File: config.mk
export PLATFORM = asap7
export DESIGN_NAME = regfile_wr_ctrl_16_flat
export DESIGN_NICKNAME = d
export VERILOG_FILES = /design/src/rtl/regfile_wr_ctrl_16_if.sv /design/src/rtl/regfile_wr_ctrl_16.sv /design/src/flat_wrapper.sv
export SDC_FILE = /design/constraint.sdc
export NUM_CORES = 1
export LEC_CHECK = 0
export BUFFER_PORTS_ARGS = -buffer_cell BUFx2_ASAP7_75t_R
export CORE_ASPECT_RATIO = 1.5
export CORE_MARGIN = 1
export CORE_UTILIZATION = 40
export CORNER = BC
export DETAILED_ROUTE_END_ITERATION = 6
export GPL_TIMING_DRIVEN = 0
export PLACE_DENSITY = 0.66
export SLEW_MARGIN = 5
export SYNTH_ARGS = -nofsm -noshare
export SYNTH_HDL_FRONTEND = slang
export SYNTH_SLANG_ARGS = --single-unit
File: constraint.sdc
# times in ps, capacitances in fF
create_clock -name clk -period 295 [get_ports clk]
set_clock_uncertainty 20 [all_clocks]
set_input_delay 59 -clock clk [delete_from_list [all_inputs] [get_ports clk]]
set_output_delay 59 -clock clk [all_outputs]
set_load 5 [all_outputs]
File: src/rtl/regfile_wr_ctrl_16_if.sv
`default_nettype none
// ============================================================================
// Module   : regfile_wr_ctrl_16_if
// Brief    : Request handshake between game logic and regfile_wr_ctrl_16.
// Revision : 1.0
// ============================================================================
interface regfile_wr_ctrl_16_if #(
    parameter int AW   = 3,
    parameter int SIZE = 16
);
    logic            req_valid;
    logic            req_ready;
    logic [AW-1:0]   req_addr;
    logic [SIZE-1:0] req_data;
    logic            req_op;

    modport master (
        output req_valid,
        output req_addr,
        output req_data,
        output req_op,
        input  req_ready
    );

    modport slave (
        input  req_valid,
        input  req_addr,
        input  req_data,
        input  req_op,
        output req_ready
    );
endinterface
`default_nettype wire

File: src/rtl/regfile_wr_ctrl_16.sv
`default_nettype none
// ============================================================================
// Module   : regfile_wr_ctrl_16
// Brief    : Regfile write controller: clear sweep, then FIFO-buffered writes.
//            Define REGFILE_WR_ADD_EN to enable read-modify-write ADD requests.
// Revision : 1.0
// ============================================================================
module regfile_wr_ctrl_16 #(
    parameter int              SIZE        = 16,
    parameter int              DEPTH       = 8,
    parameter int              FIFO_DEPTH  = 4,
    parameter logic [SIZE-1:0] CLEAR_VALUE = '0
) (
    input  wire logic                          clk,
    input  wire logic                          rst,
    input  wire logic                          clear,
    regfile_wr_ctrl_16_if.slave                req,
    output logic                               busy,
    output logic [$clog2(FIFO_DEPTH):0]        fifo_count,
    output logic                               ovf,
    output logic [$clog2(DEPTH)-1:0]           rf_waddr,
    output logic [SIZE-1:0]                    rf_write_data,
    output logic                               rf_write_en,
    output logic [$clog2(DEPTH)-1:0]           rf_raddr,
    input  wire logic [SIZE-1:0]               rf_rdata
);

    localparam int AW = $clog2(DEPTH);
    localparam int PW = $clog2(FIFO_DEPTH);
    localparam logic [AW-1:0] C_LAST_ADDR = AW'(DEPTH - 1);
    localparam logic [PW:0]   C_FULL_CNT  = (PW + 1)'(FIFO_DEPTH);

    typedef enum logic [0:0] {
        ST_CLEAR = 1'b0,
        ST_RUN   = 1'b1
    } state_t;

    state_t          r_state;
    logic [AW-1:0]   r_sweep_addr;
    logic [PW:0]     r_wr_ptr;
    logic [PW:0]     r_rd_ptr;
    logic [AW-1:0]   r_fifo_addr [FIFO_DEPTH];
    logic [SIZE-1:0] r_fifo_data [FIFO_DEPTH];

    logic [PW:0]     w_count;
    logic            w_empty;
    logic            w_full;
    logic            w_push;
    logic            w_pop;
    logic [AW-1:0]   w_head_addr;
    logic [SIZE-1:0] w_head_data;
    logic [SIZE-1:0] w_head_wdata;

    // Pointers carry one extra bit so full and empty are distinguishable.
    assign w_count     = r_wr_ptr - r_rd_ptr;
    assign w_empty     = (w_count == '0);
    assign w_full      = (w_count == C_FULL_CNT);
    assign w_head_addr = r_fifo_addr[r_rd_ptr[PW-1:0]];
    assign w_head_data = r_fifo_data[r_rd_ptr[PW-1:0]];

    assign req.req_ready = !w_full && !clear && !rst;
    assign w_push        = req.req_valid && req.req_ready;
    assign w_pop         = (r_state == ST_RUN) && !w_empty && !rst;

`ifdef REGFILE_WR_ADD_EN
    logic            r_fifo_op [FIFO_DEPTH];
    logic            r_ovf;
    logic            w_head_op;
    logic            w_carry;
    logic [SIZE-1:0] w_add_sum;

    // No bypass needed: the previous write commits before this combinational read.
    assign w_head_op            = r_fifo_op[r_rd_ptr[PW-1:0]];
    assign {w_carry, w_add_sum} = {1'b0, rf_rdata} + {1'b0, w_head_data};
    assign w_head_wdata         = w_head_op ? w_add_sum : w_head_data;
    assign rf_raddr             = w_head_addr;
    assign ovf                  = r_ovf;

    always_ff @(posedge clk) begin
        if (w_push) begin
            r_fifo_op[r_wr_ptr[PW-1:0]] <= req.req_op;
        end
    end

    always_ff @(posedge clk) begin
        if (rst || clear) begin
            r_ovf <= 1'b0;
        end else if (w_pop && w_head_op && w_carry) begin
            r_ovf <= 1'b1;
        end
    end
`else
    logic w_unused_add;

    assign w_head_wdata = w_head_data;
    assign rf_raddr     = '0;
    assign ovf          = 1'b0;
    assign w_unused_add = ^{req.req_op, rf_rdata};
`endif

    assign busy          = (r_state == ST_CLEAR);
    assign fifo_count    = w_count;
    assign rf_write_en   = !rst && ((r_state == ST_CLEAR) || !w_empty);
    assign rf_waddr      = (r_state == ST_CLEAR) ? r_sweep_addr : w_head_addr;
    assign rf_write_data = (r_state == ST_CLEAR) ? CLEAR_VALUE  : w_head_wdata;

    always_ff @(posedge clk) begin
        if (w_push) begin
            r_fifo_addr[r_wr_ptr[PW-1:0]] <= req.req_addr;
            r_fifo_data[r_wr_ptr[PW-1:0]] <= req.req_data;
        end
    end

    always_ff @(posedge clk) begin
        if (rst || clear) begin
            r_state      <= ST_CLEAR;
            r_sweep_addr <= '0;
            r_wr_ptr     <= '0;
            r_rd_ptr     <= '0;
        end else begin
            if (r_state == ST_CLEAR) begin
                if (r_sweep_addr == C_LAST_ADDR) begin
                    r_state      <= ST_RUN;
                    r_sweep_addr <= '0;
                end else begin
                    r_sweep_addr <= r_sweep_addr + 1'b1;
                end
            end
            if (w_push) begin
                r_wr_ptr <= r_wr_ptr + 1'b1;
            end
            if (w_pop) begin
                r_rd_ptr <= r_rd_ptr + 1'b1;
            end
        end
    end

endmodule
`default_nettype wire

File: src/flat_wrapper.sv
// flat-port wrapper written by rule: the top's interface ports become plain ports
module regfile_wr_ctrl_16_flat 
#(
    parameter int              SIZE        = 16,
    parameter int              DEPTH       = 8,
    parameter int              FIFO_DEPTH  = 4,
    parameter logic [SIZE-1:0] CLEAR_VALUE = '0
)
  (clk, rst, clear, busy, fifo_count, ovf, rf_waddr, rf_write_data, rf_write_en, rf_raddr, rf_rdata, req_req_valid, req_req_addr, req_req_data, req_req_op, req_req_ready);
  regfile_wr_ctrl_16_if #(.AW(3), .SIZE(SIZE)) req_i ();
  input  wire logic clk;
  input  wire logic rst;
  input  wire logic clear;
  output logic busy;
  output logic [$clog2(FIFO_DEPTH):0] fifo_count;
  output logic ovf;
  output logic [$clog2(DEPTH)-1:0] rf_waddr;
  output logic [SIZE-1:0] rf_write_data;
  output logic rf_write_en;
  output logic [$clog2(DEPTH)-1:0] rf_raddr;
  input  wire logic [SIZE-1:0] rf_rdata;
  input wire logic [$bits(req_i.req_valid)-1:0] req_req_valid;
  input wire logic [$bits(req_i.req_addr)-1:0] req_req_addr;
  input wire logic [$bits(req_i.req_data)-1:0] req_req_data;
  input wire logic [$bits(req_i.req_op)-1:0] req_req_op;
  output wire logic [$bits(req_i.req_ready)-1:0] req_req_ready;
  assign req_i.req_valid = req_req_valid;
  assign req_i.req_addr = req_req_addr;
  assign req_i.req_data = req_req_data;
  assign req_i.req_op = req_req_op;
  assign req_req_ready = req_i.req_ready;
  regfile_wr_ctrl_16 #(.SIZE(SIZE), .DEPTH(DEPTH), .FIFO_DEPTH(FIFO_DEPTH), .CLEAR_VALUE(CLEAR_VALUE)) u_core (.clk(clk), .rst(rst), .clear(clear), .req(req_i), .busy(busy), .fifo_count(fifo_count), .ovf(ovf), .rf_waddr(rf_waddr), .rf_write_data(rf_write_data), .rf_write_en(rf_write_en), .rf_raddr(rf_raddr), .rf_rdata(rf_rdata));
endmodule
Word level (Yosys, flattened, before mapping). Memories as Yosys holds them, arrays and structs flattened. A register that Yosys moved wholly into a read port is not among the register bits. Cells that the tools add are included. W data, S select, Z words.

Output and inout bits: 29. RAM bits: 76. Register bits after elaboration: 10. Bits of input ports: 40. Memories: 2.

Memory list: u_core.r_fifo_data (depth 4, bits a word 16, read ports 1, clocked after memory_dff 1, wr ports 1, line regfile_wr_ctrl_16.sv:43) `logic [SIZE-1:0] r_fifo_data [FIFO_DEPTH];`; u_core.r_fifo_addr (depth 4, bits a word 3, read ports 1, clocked after memory_dff 1, wr ports 1, line regfile_wr_ctrl_16.sv:42) `logic [AW-1:0] r_fifo_addr [FIFO_DEPTH];`.

Reductions and logical operators: 13. Equal/unequal tests: 2. $add $sub $neg: 4. Muxes and demuxes: 11. Bitwise gates (word level): 1.

Operators with widths (count): $mux W16 (1); $add A3 B1 Y3 const B (3); $mux W2 (4); $eq A3 B3 Y1 const B (2); $logic_and A1 B1 Y1 (6); $mux W3 (2); $logic_not A1 Y1 (4); $mux W1 (4); $logic_not A3 Y1 (1); $sub A3 B3 Y3 (1); $logic_or A1 B1 Y1 (2); $not A1 Y1 (1).

Logic depth before layout (Yosys ltp). Gate-level depths: netlist of the first run.

Depth after elaboration: 8. Mapped depth: 11. Gate-level depth less buffers: 9.

Least setup slack after synthesis of the first run. No wires, ideal clock.

Path kind: register to register. From: register u_core.r_wr_ptr[0]. To: memory u_core.r_fifo_data[0][7]. Cell stages (with the launch flop): 12. Setup slack: 12.6 ps. Arrival: 247.3 ps. Path through: DFFHQNx1 -> INVx1 -> NOR2x1 -> FAx1 -> XOR2x1 -> XNOR2x2 -> INVx4 -> AO21x2 -> BUFx6f -> BUFx12f -> NAND2x1 -> OA21x2.

Word-level cells in the longest chain between the ends: 8.

Ends and longest elaborated chain: from (decl) (line regfile_wr_ctrl_16.sv:40) `logic [PW:0] r_wr_ptr;`; from (signal assigned) (line regfile_wr_ctrl_16.sv:130) `r_wr_ptr <= r_wr_ptr + 1'b1;`; $sub A3 B3 Y3 (line regfile_wr_ctrl_16.sv:55) `assign w_count = r_wr_ptr - r_rd_ptr;`; named net fifo_count[2] (line flat_wrapper.sv:15) `output logic [$clog2(FIFO_DEPTH):0] fifo_count;`; $eq A3 B3 Y1 (line regfile_wr_ctrl_16.sv:57) `assign w_full = (w_count == C_FULL_CNT);`; $logic_not A1 Y1 (line regfile_wr_ctrl_16.sv:61) `assign req.req_ready = !w_full && !clear && !rst;`; $logic_and A1 B1 Y1 (2 in series) (line regfile_wr_ctrl_16.sv:61); $logic_and A1 B1 Y1 (line regfile_wr_ctrl_16.sv:62) `assign w_push = req.req_valid && req.req_ready;`; $mux W1 (line regfile_wr_ctrl_16.sv:108) `if (w_push) begin`; $mux W1 (implied by the code) (line regfile_wr_ctrl_16.sv:110) `r_fifo_data[r_wr_ptr[PW-1:0]] <= req.req_data;`; to (decl) (line regfile_wr_ctrl_16.sv:43).

The timed path passes the listed nets, and every way through them passes these cells.

Worst setup path after layout of the first run.
From: register u_core.r_wr_ptr[0]. To: output port rf_write_en.

Word-level cells in the longest chain between the ends: 5.

Ends and longest elaborated chain: $sub A3 B3 Y3 (line regfile_wr_ctrl_16.sv:55); $logic_not A3 Y1 (line regfile_wr_ctrl_16.sv:56) `assign w_empty = (w_count == '0);`; $logic_not A1 Y1 (line regfile_wr_ctrl_16.sv:103) `assign rf_write_en = !rst && ((r_state == ST_CLEAR) || !w_empty);`; $logic_or A1 B1 Y1 (line regfile_wr_ctrl_16.sv:103); $logic_and A1 B1 Y1 (line regfile_wr_ctrl_16.sv:103); to (decl) (line flat_wrapper.sv:19) `output logic rf_write_en;`.

Every way passes these cells.

==> out/qor.yml, run 1 <==
critical_path:
  crit_slowest_cell: "DFFHQNx2"
  crit_path_start: "u_core.r_wr_ptr[0]"
  critPathMostFrequentCell: "NOR2x1"
  critPathMaxStageDelay_ps: 47
  required_ps: 216
  critPathCaptureType: "output pin"
  path_cells: "INVx2 > NOR2x1 > FAx1 > XOR2x2 > XNOR2x2 > AND3x1 > NOR2x1 > BUFx3"
  critPathKind: "reg -> out"
  critPathBufInv: 2
  path_delay_family: "XOR/XNOR gates"
  regToRegStartpoint: "u_core.r_wr_ptr[0]"
  worstPathArrival_ps: 240
  startpoint_type: "register"
  cp_max_fo: 3
detailed_routing:
  wl_per_cell_um: 1.98
  drt_iter0_drc: 73
  num_vias: 4146
  drc: 0
  viasPerCell: 6.34
  drtAntennaViolNets: 0
  drtPass1Iterations: 3
  wl_mm: 1.29
cts:
  cts_buffers: 9
  root_buffer: "BUFx4"
  cts_max_path_buffers: 2
  tritoncts: "built"
  cts_num_sinks: 88
  path_clk_slew_ps: 21
  ctsHoldBuffers: 0
  htree_levels: 3
  clkLatencyLatePin_ps: 49
global_routing:
  grt_pass1_vias: 4066
  grt_pass1_wl_mm: 2.04
  grt_max_degree: 14
  track_usage_pct: 7.66
  overflow: 0
power_and_ir_drop:
  p_leak_uw: 0.0512
  irDropWorstVdd_mv: 3.64
  p_per_area_mw_per_mm2: 14000
  power.total_uw: 992
die:
  rows: 55
  die_w_um: 12.1
  dieArea_um2: 208
  io_pins: 69
  coreArea_um2: 150
  start_util_pct: 41.0
  die_height_um: 17.2
synth:
  syn_avg_cell_area_um2: 0.130
  ys_seq_elements: 88
  ys_seq_area_share_pct: 41.7
  netlist-cell-type-count: 27
  syn_inst: 474
  syn-cell-area_um2: 61.5
  yosysTopAreaCellShare_pct: 41.7
  yosysMostFrequentCell: "NAND2x1"
  synth.area.top_cells: "DFFHQNx1, NAND2x1, OA21x2, OA211x2, BUFx2"
  ys_top_cells_by_count: "NAND2x1, OA21x2, DFFHQNx1"
  async_reset_ff_share_pct: 0
  post-synth-top-area-cell: "DFFHQNx1"
  ys.flop_type: "DFFHQNx1"
  yosysWarnings: 1
layout:
  multi_input_area_um2: 30.2
  drive_gt1_share_pct: 48.5
  layout.nets: 582
  nFillCells: 811
  antenna_cells: 0
  area.growth.synth_to_final_pct: 15.2
  seq_area_um2: 25.7
status:
  status: "finished with violations"
  violations: "negative setup slack"
timing:
  worst_slack_ps: -24.0
  finalCritPeriodShare_pct: 108
  min_period_ps: 319
  tns_ps: -44.6
  setup_viol: 3
  hold_viol: 0
  maxClockFrequency_mhz: 3140
  grt_setup_unrepaired: "true"
  slew_viol_final: 0
  tightest_slew_ps: 42.1
  slew_headroom_pct: 86.8
min_path:
  min_path_type: "in -> reg"
  min-delay-start: "req_req_addr[2]"
place:
  place_hpwl_um: 904
  gp_congestion: 0.537
  io_buffers: 47
job:
  drv_cap: 0
==> routing by layer <==
metal / routed length [µm] / global-route usage (%) / up-vias
M2: 482 / 16.0 / 2269
M4: 88 / 1.85 / 34
M7: 0 / 0 / -
M6: 0 / 0 / 0
M1: - / - / 1670
M5: 35 / 2.22 / 0
M3: 685 / 16.9 / 173
==> state kept, by name (all words and copies together) (netlist names), named ones only <==
name and flops:
u_core.r_state 1, u_core.r_fifo_data 64, u_core.r_rd_ptr 3, u_core.r_wr_ptr 3, u_core.r_fifo_addr 12, u_core.r_sweep_addr 3
==> area by class of cell <==
| type | count | area share [%] |
|---|---|---|
| plain buffers | 37 | 5.91 |
| clock buffers | 11 | 1.63 |
| clock inverters | 3 | 0.309 |
| inverters | 41 | 2.63 |
| multi-input cells | 307 | 42.7 |
| flip-flops and latches | 88 | 36.3 |
| well taps | 110 | 4.53 |
| tie cells | 4 | 0.247 |
| repair buffers | 53 | 5.76 |
==> worst reg2reg max path: stages, from the launching register on <==
cell and delay (ps):
DFFHQNx2 47, INVx2 10, NOR2x1 11, FAx1 20
XOR2x2 32, XNOR2x2 26, INVx4 8, BUFx3 17
AO21x2 21, BUFx6f 19, BUFx12f 20, NAND2x1 11
OA21x2 16
==> through the flow <==
stage	hold slack (ps)	utilization [%]	std cells	worst slack, ps	instance area, µm²
detailed placement	24.7	45.5	634	-3.77	68.3
global placement	24.6	45.5	634	-1.12	68.3
finish	7.33	47.2	654	-24.0	70.8
CTS	6.90	47.0	654	-24.6	70.5
floorplan	23.4	-	477	12.6	61.6
global route	5.22	47.2	654	-32.3	70.8
==> what timing repair did <==
item / 4_1_cts / 5_1_grt
pin swaps: 3 / 0
setup buffers: 6 / 0
cloned: 0 / 0
setup endpoints to repair: 25 / 22
resized for setup: 19 / 15
==> cell families (layout without fill, tap and decap cells) <==
kind of cell	Yosys count	after routing	share of synthesized area (%)
AND/OR/NAND/NOR	147	147	21.0
AO/OA/AOI/OAI	151	151	25.7
flip-flops	88	88	41.7
adder cells (fa/ha/maj)	1	1	0.332
buffers and inverters	78	145	9.03
other	1	4	0.0711
XOR/XNOR	8	8	2.18
==> cells in the final DEF, fill, tap and decap left out, types with 4 or more instances in the layout <==
cell type / Yosys / layout
NAND2x1: 114 / 114
OA21x2: 93 / 93
DFFHQNx1: 88 / 84
BUFx2: 25 / 55
INVx1: 40 / 38
OA211x2: 35 / 35
BUFx3: 2 / 16
AO21x1: 13 / 13
BUFx4f: 3 / 11
AND2x2: 11 / 11
BUFx4: 0 / 9
BUFx6f: 4 / 7
AND3x1: 6 / 6
OR2x2: 5 / 5
OR3x1: 5 / 5
AOI21x1: 4 / 4
NOR2x1: 4 / 4
AO21x2: 4 / 4
DFFHQNx2: 0 / 4
TIELOx1: 1 / 4
==> report_power, final <==
part	switching, µW	internal (µW)
clock network	153	94.8
logic	64.2	116
registers	40.3	524
total	257	735
==> path summary, 6_finish.rpt <==
path,slack (ps),to,cells past startpoint
setup / recovery,-24,rf_write_en,8
hold / removal,7,u_core.r_fifo_addr[1][2],2
setup reg to reg,11,u_core.r_fifo_data[0][9],12
hold reg to reg,25,u_core.r_fifo_data[3][8],2
Power figures use the tool's default switching activity.
==> run 2: changes to the inputs <==
--- a/config.mk
+++ b/config.mk
@@ -5,6 +5,7 @@
 export SDC_FILE = /design/constraint.sdc
 export NUM_CORES = 1
 export LEC_CHECK = 0
+export ABC_AREA = 1
 export BUFFER_PORTS_ARGS = -buffer_cell BUFx2_ASAP7_75t_R
 export CORE_ASPECT_RATIO = 1.5
 export CORE_MARGIN = 1
@@ -12,7 +13,7 @@
 export CORNER = BC
 export DETAILED_ROUTE_END_ITERATION = 6
 export GPL_TIMING_DRIVEN = 0
-export PLACE_DENSITY = 0.66
+export PLACE_DENSITY = 0.65
 export SLEW_MARGIN = 5
 export SYNTH_ARGS = -nofsm -noshare
 export SYNTH_HDL_FRONTEND = slang
==> out/qor.yml, run 2 <==
synth:
  yosysWarnings: 1
  syn_inst: 574
  ys.flop_type: "DFFHQNx1"
  yosysTopAreaCellShare_pct: 35.3
  syn_avg_cell_area_um2: 0.127
  netlist-cell-type-count: 21
  ys_top_cells_by_count: "AOI21x1, NOR2x1, DFFHQNx1"
  ys_seq_elements: 88
  synth.area.top_cells: "DFFHQNx1, AOI21x1, NOR3x1, NOR2x1, AO21x1"
  post-synth-top-area-cell: "DFFHQNx1"
  syn-cell-area_um2: 72.7
  yosysMostFrequentCell: "AOI21x1"
  async_reset_ff_share_pct: 0
  ys_seq_area_share_pct: 35.3
status:
  violations: "negative setup slack"
  status: "finished with violations"
detailed_routing:
  drtAntennaViolNets: 0
  drc: 0
  wl_per_cell_um: 2.09
  viasPerCell: 6.46
  num_vias: 4997
  drt_iter0_drc: 48
  drtPass1Iterations: 4
  wl_mm: 1.61
  routed.top_layer: "M6"
  wl_m3_um: 896
  m2_length_um: 580
  wl_m4_um: 78
die:
  rows: 60
  die_height_um: 18.5
  die_w_um: 13.0
  start_util_pct: 40.9
  dieArea_um2: 241
  coreArea_um2: 178
  io_pins: 69
critical_path:
  path_delay_family: "XOR/XNOR gates"
  path_cells: "INVx2 > NOR2x1 > FAx1 > XOR2x2 > XOR2x2 > NAND2x1 > OA21x2 > BUFx6f"
  reg2reg_depth: 12
  startpoint_type: "register"
  critPathKind: "reg -> out"
  critPathBufInv: 2
  worstPathArrival_ps: 235
  critPathMostFrequentCell: "XOR2x2"
  critPathMaxStageDelay_ps: 44
  required_ps: 216
  cp_max_fo: 2
  critPathCaptureType: "output pin"
  regToRegStartpoint: "u_core.r_wr_ptr[0]"
  crit_slowest_cell: "DFFHQNx1"
  r2r_slack_ps: 11
  r2r-end: "u_core.r_fifo_data[2][0]"
cts:
  path_clk_slew_ps: 21
  cts_buffers: 9
  tritoncts: "built"
  cts_max_path_buffers: 2
  root_buffer: "BUFx4"
  cts_num_sinks: 88
  clkLatencyLatePin_ps: 48
  htree_levels: 3
timing:
  setup_viol: 2
  slew_headroom_pct: 68.2
  grt_setup_unrepaired: "true"
  hold_viol: 0
  worst_slack_ps: -19.2
  tightest_slew_ps: 102
  maxClockFrequency_mhz: 3180
  min_period_ps: 314
  finalCritPeriodShare_pct: 106
  slew_viol_final: 0
power_and_ir_drop:
  pwr-share-clk_pct: 29.9
  pwr-share-seq_pct: 49.3
  p_leak_uw: 0.0494
  p_per_area_mw_per_mm2: 13800
  irDropWorstVdd_mv: 6.05
  p_int_uw: 839
  p_sw_uw: 327
  sw_frac_of_total_pct: 28.0
  power_frac_comb_pct: 20.7
layout:
  layout.nets: 690
  largest_reg_flops: 64
  drive_gt1_share_pct: 22.1
  multi_input_area_um2: 40.0
  final_common_cell: "AOI21x1"
  seq_area_um2: 25.7
  final_cell_mix: "AOI21x1, NOR2x1, DFFHQNx1"
  final_cells: 773
  nFillCells: 962
  antenna_cells: 0
  area.growth.synth_to_final_pct: 16.0
min_path:
  min_path_type: "in -> reg"
  min-delay-start: "req_req_data[15]"
  hold_path_end: "u_core.r_fifo_data[3][15]"
  hold_path_depth: 3
global_routing:
  grt_pass1_vias: 4844
  overflow: 0
  track_usage_pct: 8.21
  grt_pass1_wl_mm: 2.45
  grt_max_degree: 14
place:
  dp_cells: 744
  post-place-ws_ps: -5.50
  gp_congestion: 0.548
  io_buffers: 47
  place_hpwl_mm: 1.19
job:
  drv_cap: 0
-- run 2: stage by stage --
stage          hold WS [ps]  TNS, ps  total power, µW  util, %  instance area, µm²
2_1_floorplan          14.3        0              794        -                72.8
3_3_place_gp           15.1    -64.8              829     44.9                79.8
3_5_place_dp           15.4    -97.4              833     44.9                79.8
4_1_cts                6.26    -34.6             1170     46.6                82.8
5_1_grt                5.56    -80.2             1200     47.5                84.3
6_report               7.39    -32.5             1170     47.5                84.3
-- run 2: worst register-to-register path: cells and delay by family (launching register included) --
kind	cells	stage delay, ps
buffers and inverters	4	69
adder cells (fa/ha/maj)	1	23
AO/OA/AOI/OAI	2	21
XOR/XNOR	2	61
AND/OR/NAND/NOR	3	38
flip-flops	1	44
-- run 2: area by class of cell --
type	instances	share of cell area (%)
multi-input combinational	365	47.4
timing repair buffer	61	6.07
tap	120	4.15
tie	4	0.207
buffer	43	5.05
clock buffer	15	2.61
inverter	77	4.05
sequential	88	30.5
-- run 2: how the worst max path moves through the flow --
stage / from / to / slack, ps / depth (start not counted)
floorplan: u_core.r_wr_ptr[0] / u_core.r_fifo_addr[3][0] / 4 / 10
global placement: u_core.r_wr_ptr[0] / u_core.r_fifo_data[2][1] / -4 / 11
detailed placement: u_core.r_wr_ptr[0] / u_core.r_fifo_data[2][0] / -5 / 11
CTS: u_core.r_wr_ptr[0] / rf_write_en / -21 / 8
global route: u_core.r_rd_ptr[1] / rf_write_en / -26 / 7
finish: u_core.r_wr_ptr[0] / rf_write_en / -19 / 8
-- run 2: power by group through the flow --
stage	Combinational [µW]	Sequential (µW)	Clock, µW
3_3_place_gp	236	593	0
4_1_cts	242	576	352
2_1_floorplan	205	589	0
6_report	242	575	349
5_1_grt	254	578	365
3_5_place_dp	239	593	0
-- run 2: layer usage --
metal  global-route usage (%)  vias to the layer above
M5                       2.96                        2
M3                       18.3                      188
M2                       16.7                     2761
M7                          0                        -
M1                          -                     1998
M6                          0                        0
M4                       1.61                       48
-- run 2: repair_timing --
item	4_1_cts	5_1_grt
setup buffers	5	7
resized for setup	22	26
cloned	0	2
setup endpoints to repair	38	17
hold buffers	0	0
endpoints found under the hold margin	0	0
pin swaps	3	13
-- run 2: cells by family (layout without fill, tap and decap cells) --
family                   count (synthesis)  count (layout)  synth area share, %
flip-flops                              88              88                 35.3
XOR/XNOR                                 8               8                 1.76
AND/OR/NAND/NOR                        168             168                 26.1
AO/OA/AOI/OAI                          188             188                 26.8
buffers and inverters                  120             196                 9.65
other                                    1               4               0.0602
adder cells (fa/ha/maj)                  1               1                0.281
==> run 3: changes to the inputs <==
--- a/config.mk
+++ b/config.mk
@@ -7,10 +7,11 @@
 export LEC_CHECK = 0
 export ABC_AREA = 1
 export BUFFER_PORTS_ARGS = -buffer_cell BUFx2_ASAP7_75t_R
-export CORE_ASPECT_RATIO = 1.5
+export CORE_ASPECT_RATIO = 0.7
 export CORE_MARGIN = 1
 export CORE_UTILIZATION = 40
 export CORNER = BC
+export CTS_CLUSTER_DIAMETER = 5
 export DETAILED_ROUTE_END_ITERATION = 6
 export GPL_TIMING_DRIVEN = 0
 export PLACE_DENSITY = 0.65
==> out/qor.yml, run 3 (same netlist as run 2, synthesis figures left out) <==
status:
  status: "finished with violations"
  violations: "negative setup slack"
detailed_routing:
  routed.top_layer: "M5"
  drtPass1Iterations: 4
  wl_m4_um: 149
  m2_length_um: 726
  drt_iter0_drc: 50
  drtAntennaViolNets: 0
  drc: 0
  num_vias: 5187
  wl_mm: 1.65
  wl_per_cell_um: 2.27
  viasPerCell: 7.13
  wl_m3_um: 739
critical_path:
  regToRegStartpoint: "u_core.r_wr_ptr[1]"
  r2r-end: "u_core.r_fifo_data[2][14]"
  critPathKind: "reg -> out"
  worstPathArrival_ps: 236
  path_cells: "FAx1 > XOR2x2 > XOR2x2 > NAND2x1 > OA21x2 > BUFx6f"
  critPathCaptureType: "output pin"
  cp_max_fo: 6
  reg2reg_depth: 10
  critPathMaxStageDelay_ps: 58
  required_ps: 216
  critPathMostFrequentCell: "XOR2x2"
  startpoint_type: "register"
  crit_slowest_cell: "DFFHQNx2"
  r2r_slack_ps: 8
layout:
  final_common_cell: "AOI21x1"
  final_cell_mix: "AOI21x1, NOR2x1, DFFHQNx1"
  final_cells: 728
  area.growth.synth_to_final_pct: 12.5
  largest_reg_flops: 64
  layout.nets: 683
  drive_gt1_share_pct: 21.5
  antenna_cells: 0
job:
  drv_cap: 0
global_routing:
  overflow: 0
  grt_pass1_wl_mm: 2.56
  track_usage_pct: 8.55
  grt_pass1_vias: 4937
  grt_max_degree: 14
timing:
  hold-worst-slack_ps: 6.68
  grt_setup_unrepaired: "true"
  setup_viol: 2
  slew_headroom_pct: 67.1
  tns_ps: -34.2
  min_period_ps: 315
  tightest_slew_ps: 105
  worst_slack_ps: -20.1
  hold_viol: 0
  finalCritPeriodShare_pct: 107
  maxClockFrequency_mhz: 3170
  slew_viol_final: 0
power_and_ir_drop:
  p_per_area_mw_per_mm2: 13300
  p_leak_uw: 0.0474
  irDropWorstVdd_mv: 4.37
  power.total_uw: 1090
die:
  start_util_pct: 40.9
  dieArea_um2: 240
  die_w_um: 18.1
  coreArea_um2: 178
  rows: 41
  io_pins: 69
  die_height_um: 13.3
place:
  place_hpwl_mm: 1.17
  io_buffers: 47
  gp_congestion: 0.561
  post-place-ws_ps: -10.6
  dp_cells: 706
min_path:
  min-delay-start: "req_req_data[2]"
  min_path_type: "in -> reg"
  hold_path_end: "u_core.r_fifo_data[3][2]"
  hold_path_depth: 3
cts:
  htree_levels: 3
  cts_num_sinks: 88
  cts_max_path_buffers: 2
  tritoncts: "built"
  clkLatencyLatePin_ps: 49
  cts_buffers: 9
  root_buffer: "BUFx4"
  path_clk_slew_ps: 22
## run 3: changes by cell type in the layout (fill, tap and decap cells not counted), sizes merged
cell  before  now
BUF      119  110
INV       77   79
## run 3: repair_timing
action                     in CTS  in global routing
gates resized for setup        23                 22
gates cloned                    0                  0
setup buffers                   5                  2
hold buffers                    0                  0
pin swaps                       3                  0
setup endpoints to repair      57                 17
## run 3: per-stage QoR
| stage | util [%] | cell area (µm²) |
|---|---|---|
| after global routing | 46.0 | 81.8 |
| after floorplan | - | 72.8 |
| after CTS | 45.7 | 81.2 |
| final | 46.0 | 81.8 |
| after global placement | 44.3 | 78.7 |
| after detailed placement | 44.3 | 78.7 |
## run 3: cell type report
class | instances | area [µm²]
fill | 903 | 95.8
multi-input combinational | 365 | 40.0
sequential | 88 | 25.7
timing repair buffer | 54 | 4.37
buffer | 43 | 4.08
inverter | 77 | 3.44
tap | 82 | 2.39
clock buffer | 13 | 1.37
clock inverter | 2 | 0.175
tie | 4 | 0.175
## run 3: how the worst max path moves through the flow
stage	startpoint	to	slack (ps)	depth (start not counted)
after detailed placement	u_core.r_wr_ptr[0]	u_core.r_fifo_data[1][1]	-11	11
after floorplan	u_core.r_wr_ptr[0]	u_core.r_fifo_addr[3][0]	4	10
after global placement	u_core.r_wr_ptr[0]	u_core.r_fifo_data[2][13]	-7	11
final	u_core.r_wr_ptr[1]	rf_write_en	-20	6
after global routing	u_core.r_wr_ptr[0]	rf_write_en	-28	8
after CTS	u_core.r_wr_ptr[0]	rf_write_en	-23	8
## run 3: power by group
part / internal [µW] / leakage [µW] / switching [µW] / total [µW]
registers: 543 / 0.0132 / 32.7 / 576
logic: 101 / 0.0331 / 143 / 243
clock network: 113 / 0.00117 / 155 / 268
## run 3: critical path: cells and delay by family (launching register included)
family / cells / cell delay [ps]
compound gates: 1 / 18
simple gates: 1 / 6
xor+xnor: 2 / 60
flops: 1 / 58
buf+inv: 1 / 14
fa+ha+maj: 1 / 30
## run 3: per-layer routing
layer | GRT usage [%] | up-vias
M7 | 0 | -
M6 | 0 | 0
M5 | 1.85 | 0
M4 | 2.76 | 40
M3 | 15.5 | 312
M2 | 21.8 | 2851
M1 | - | 1984
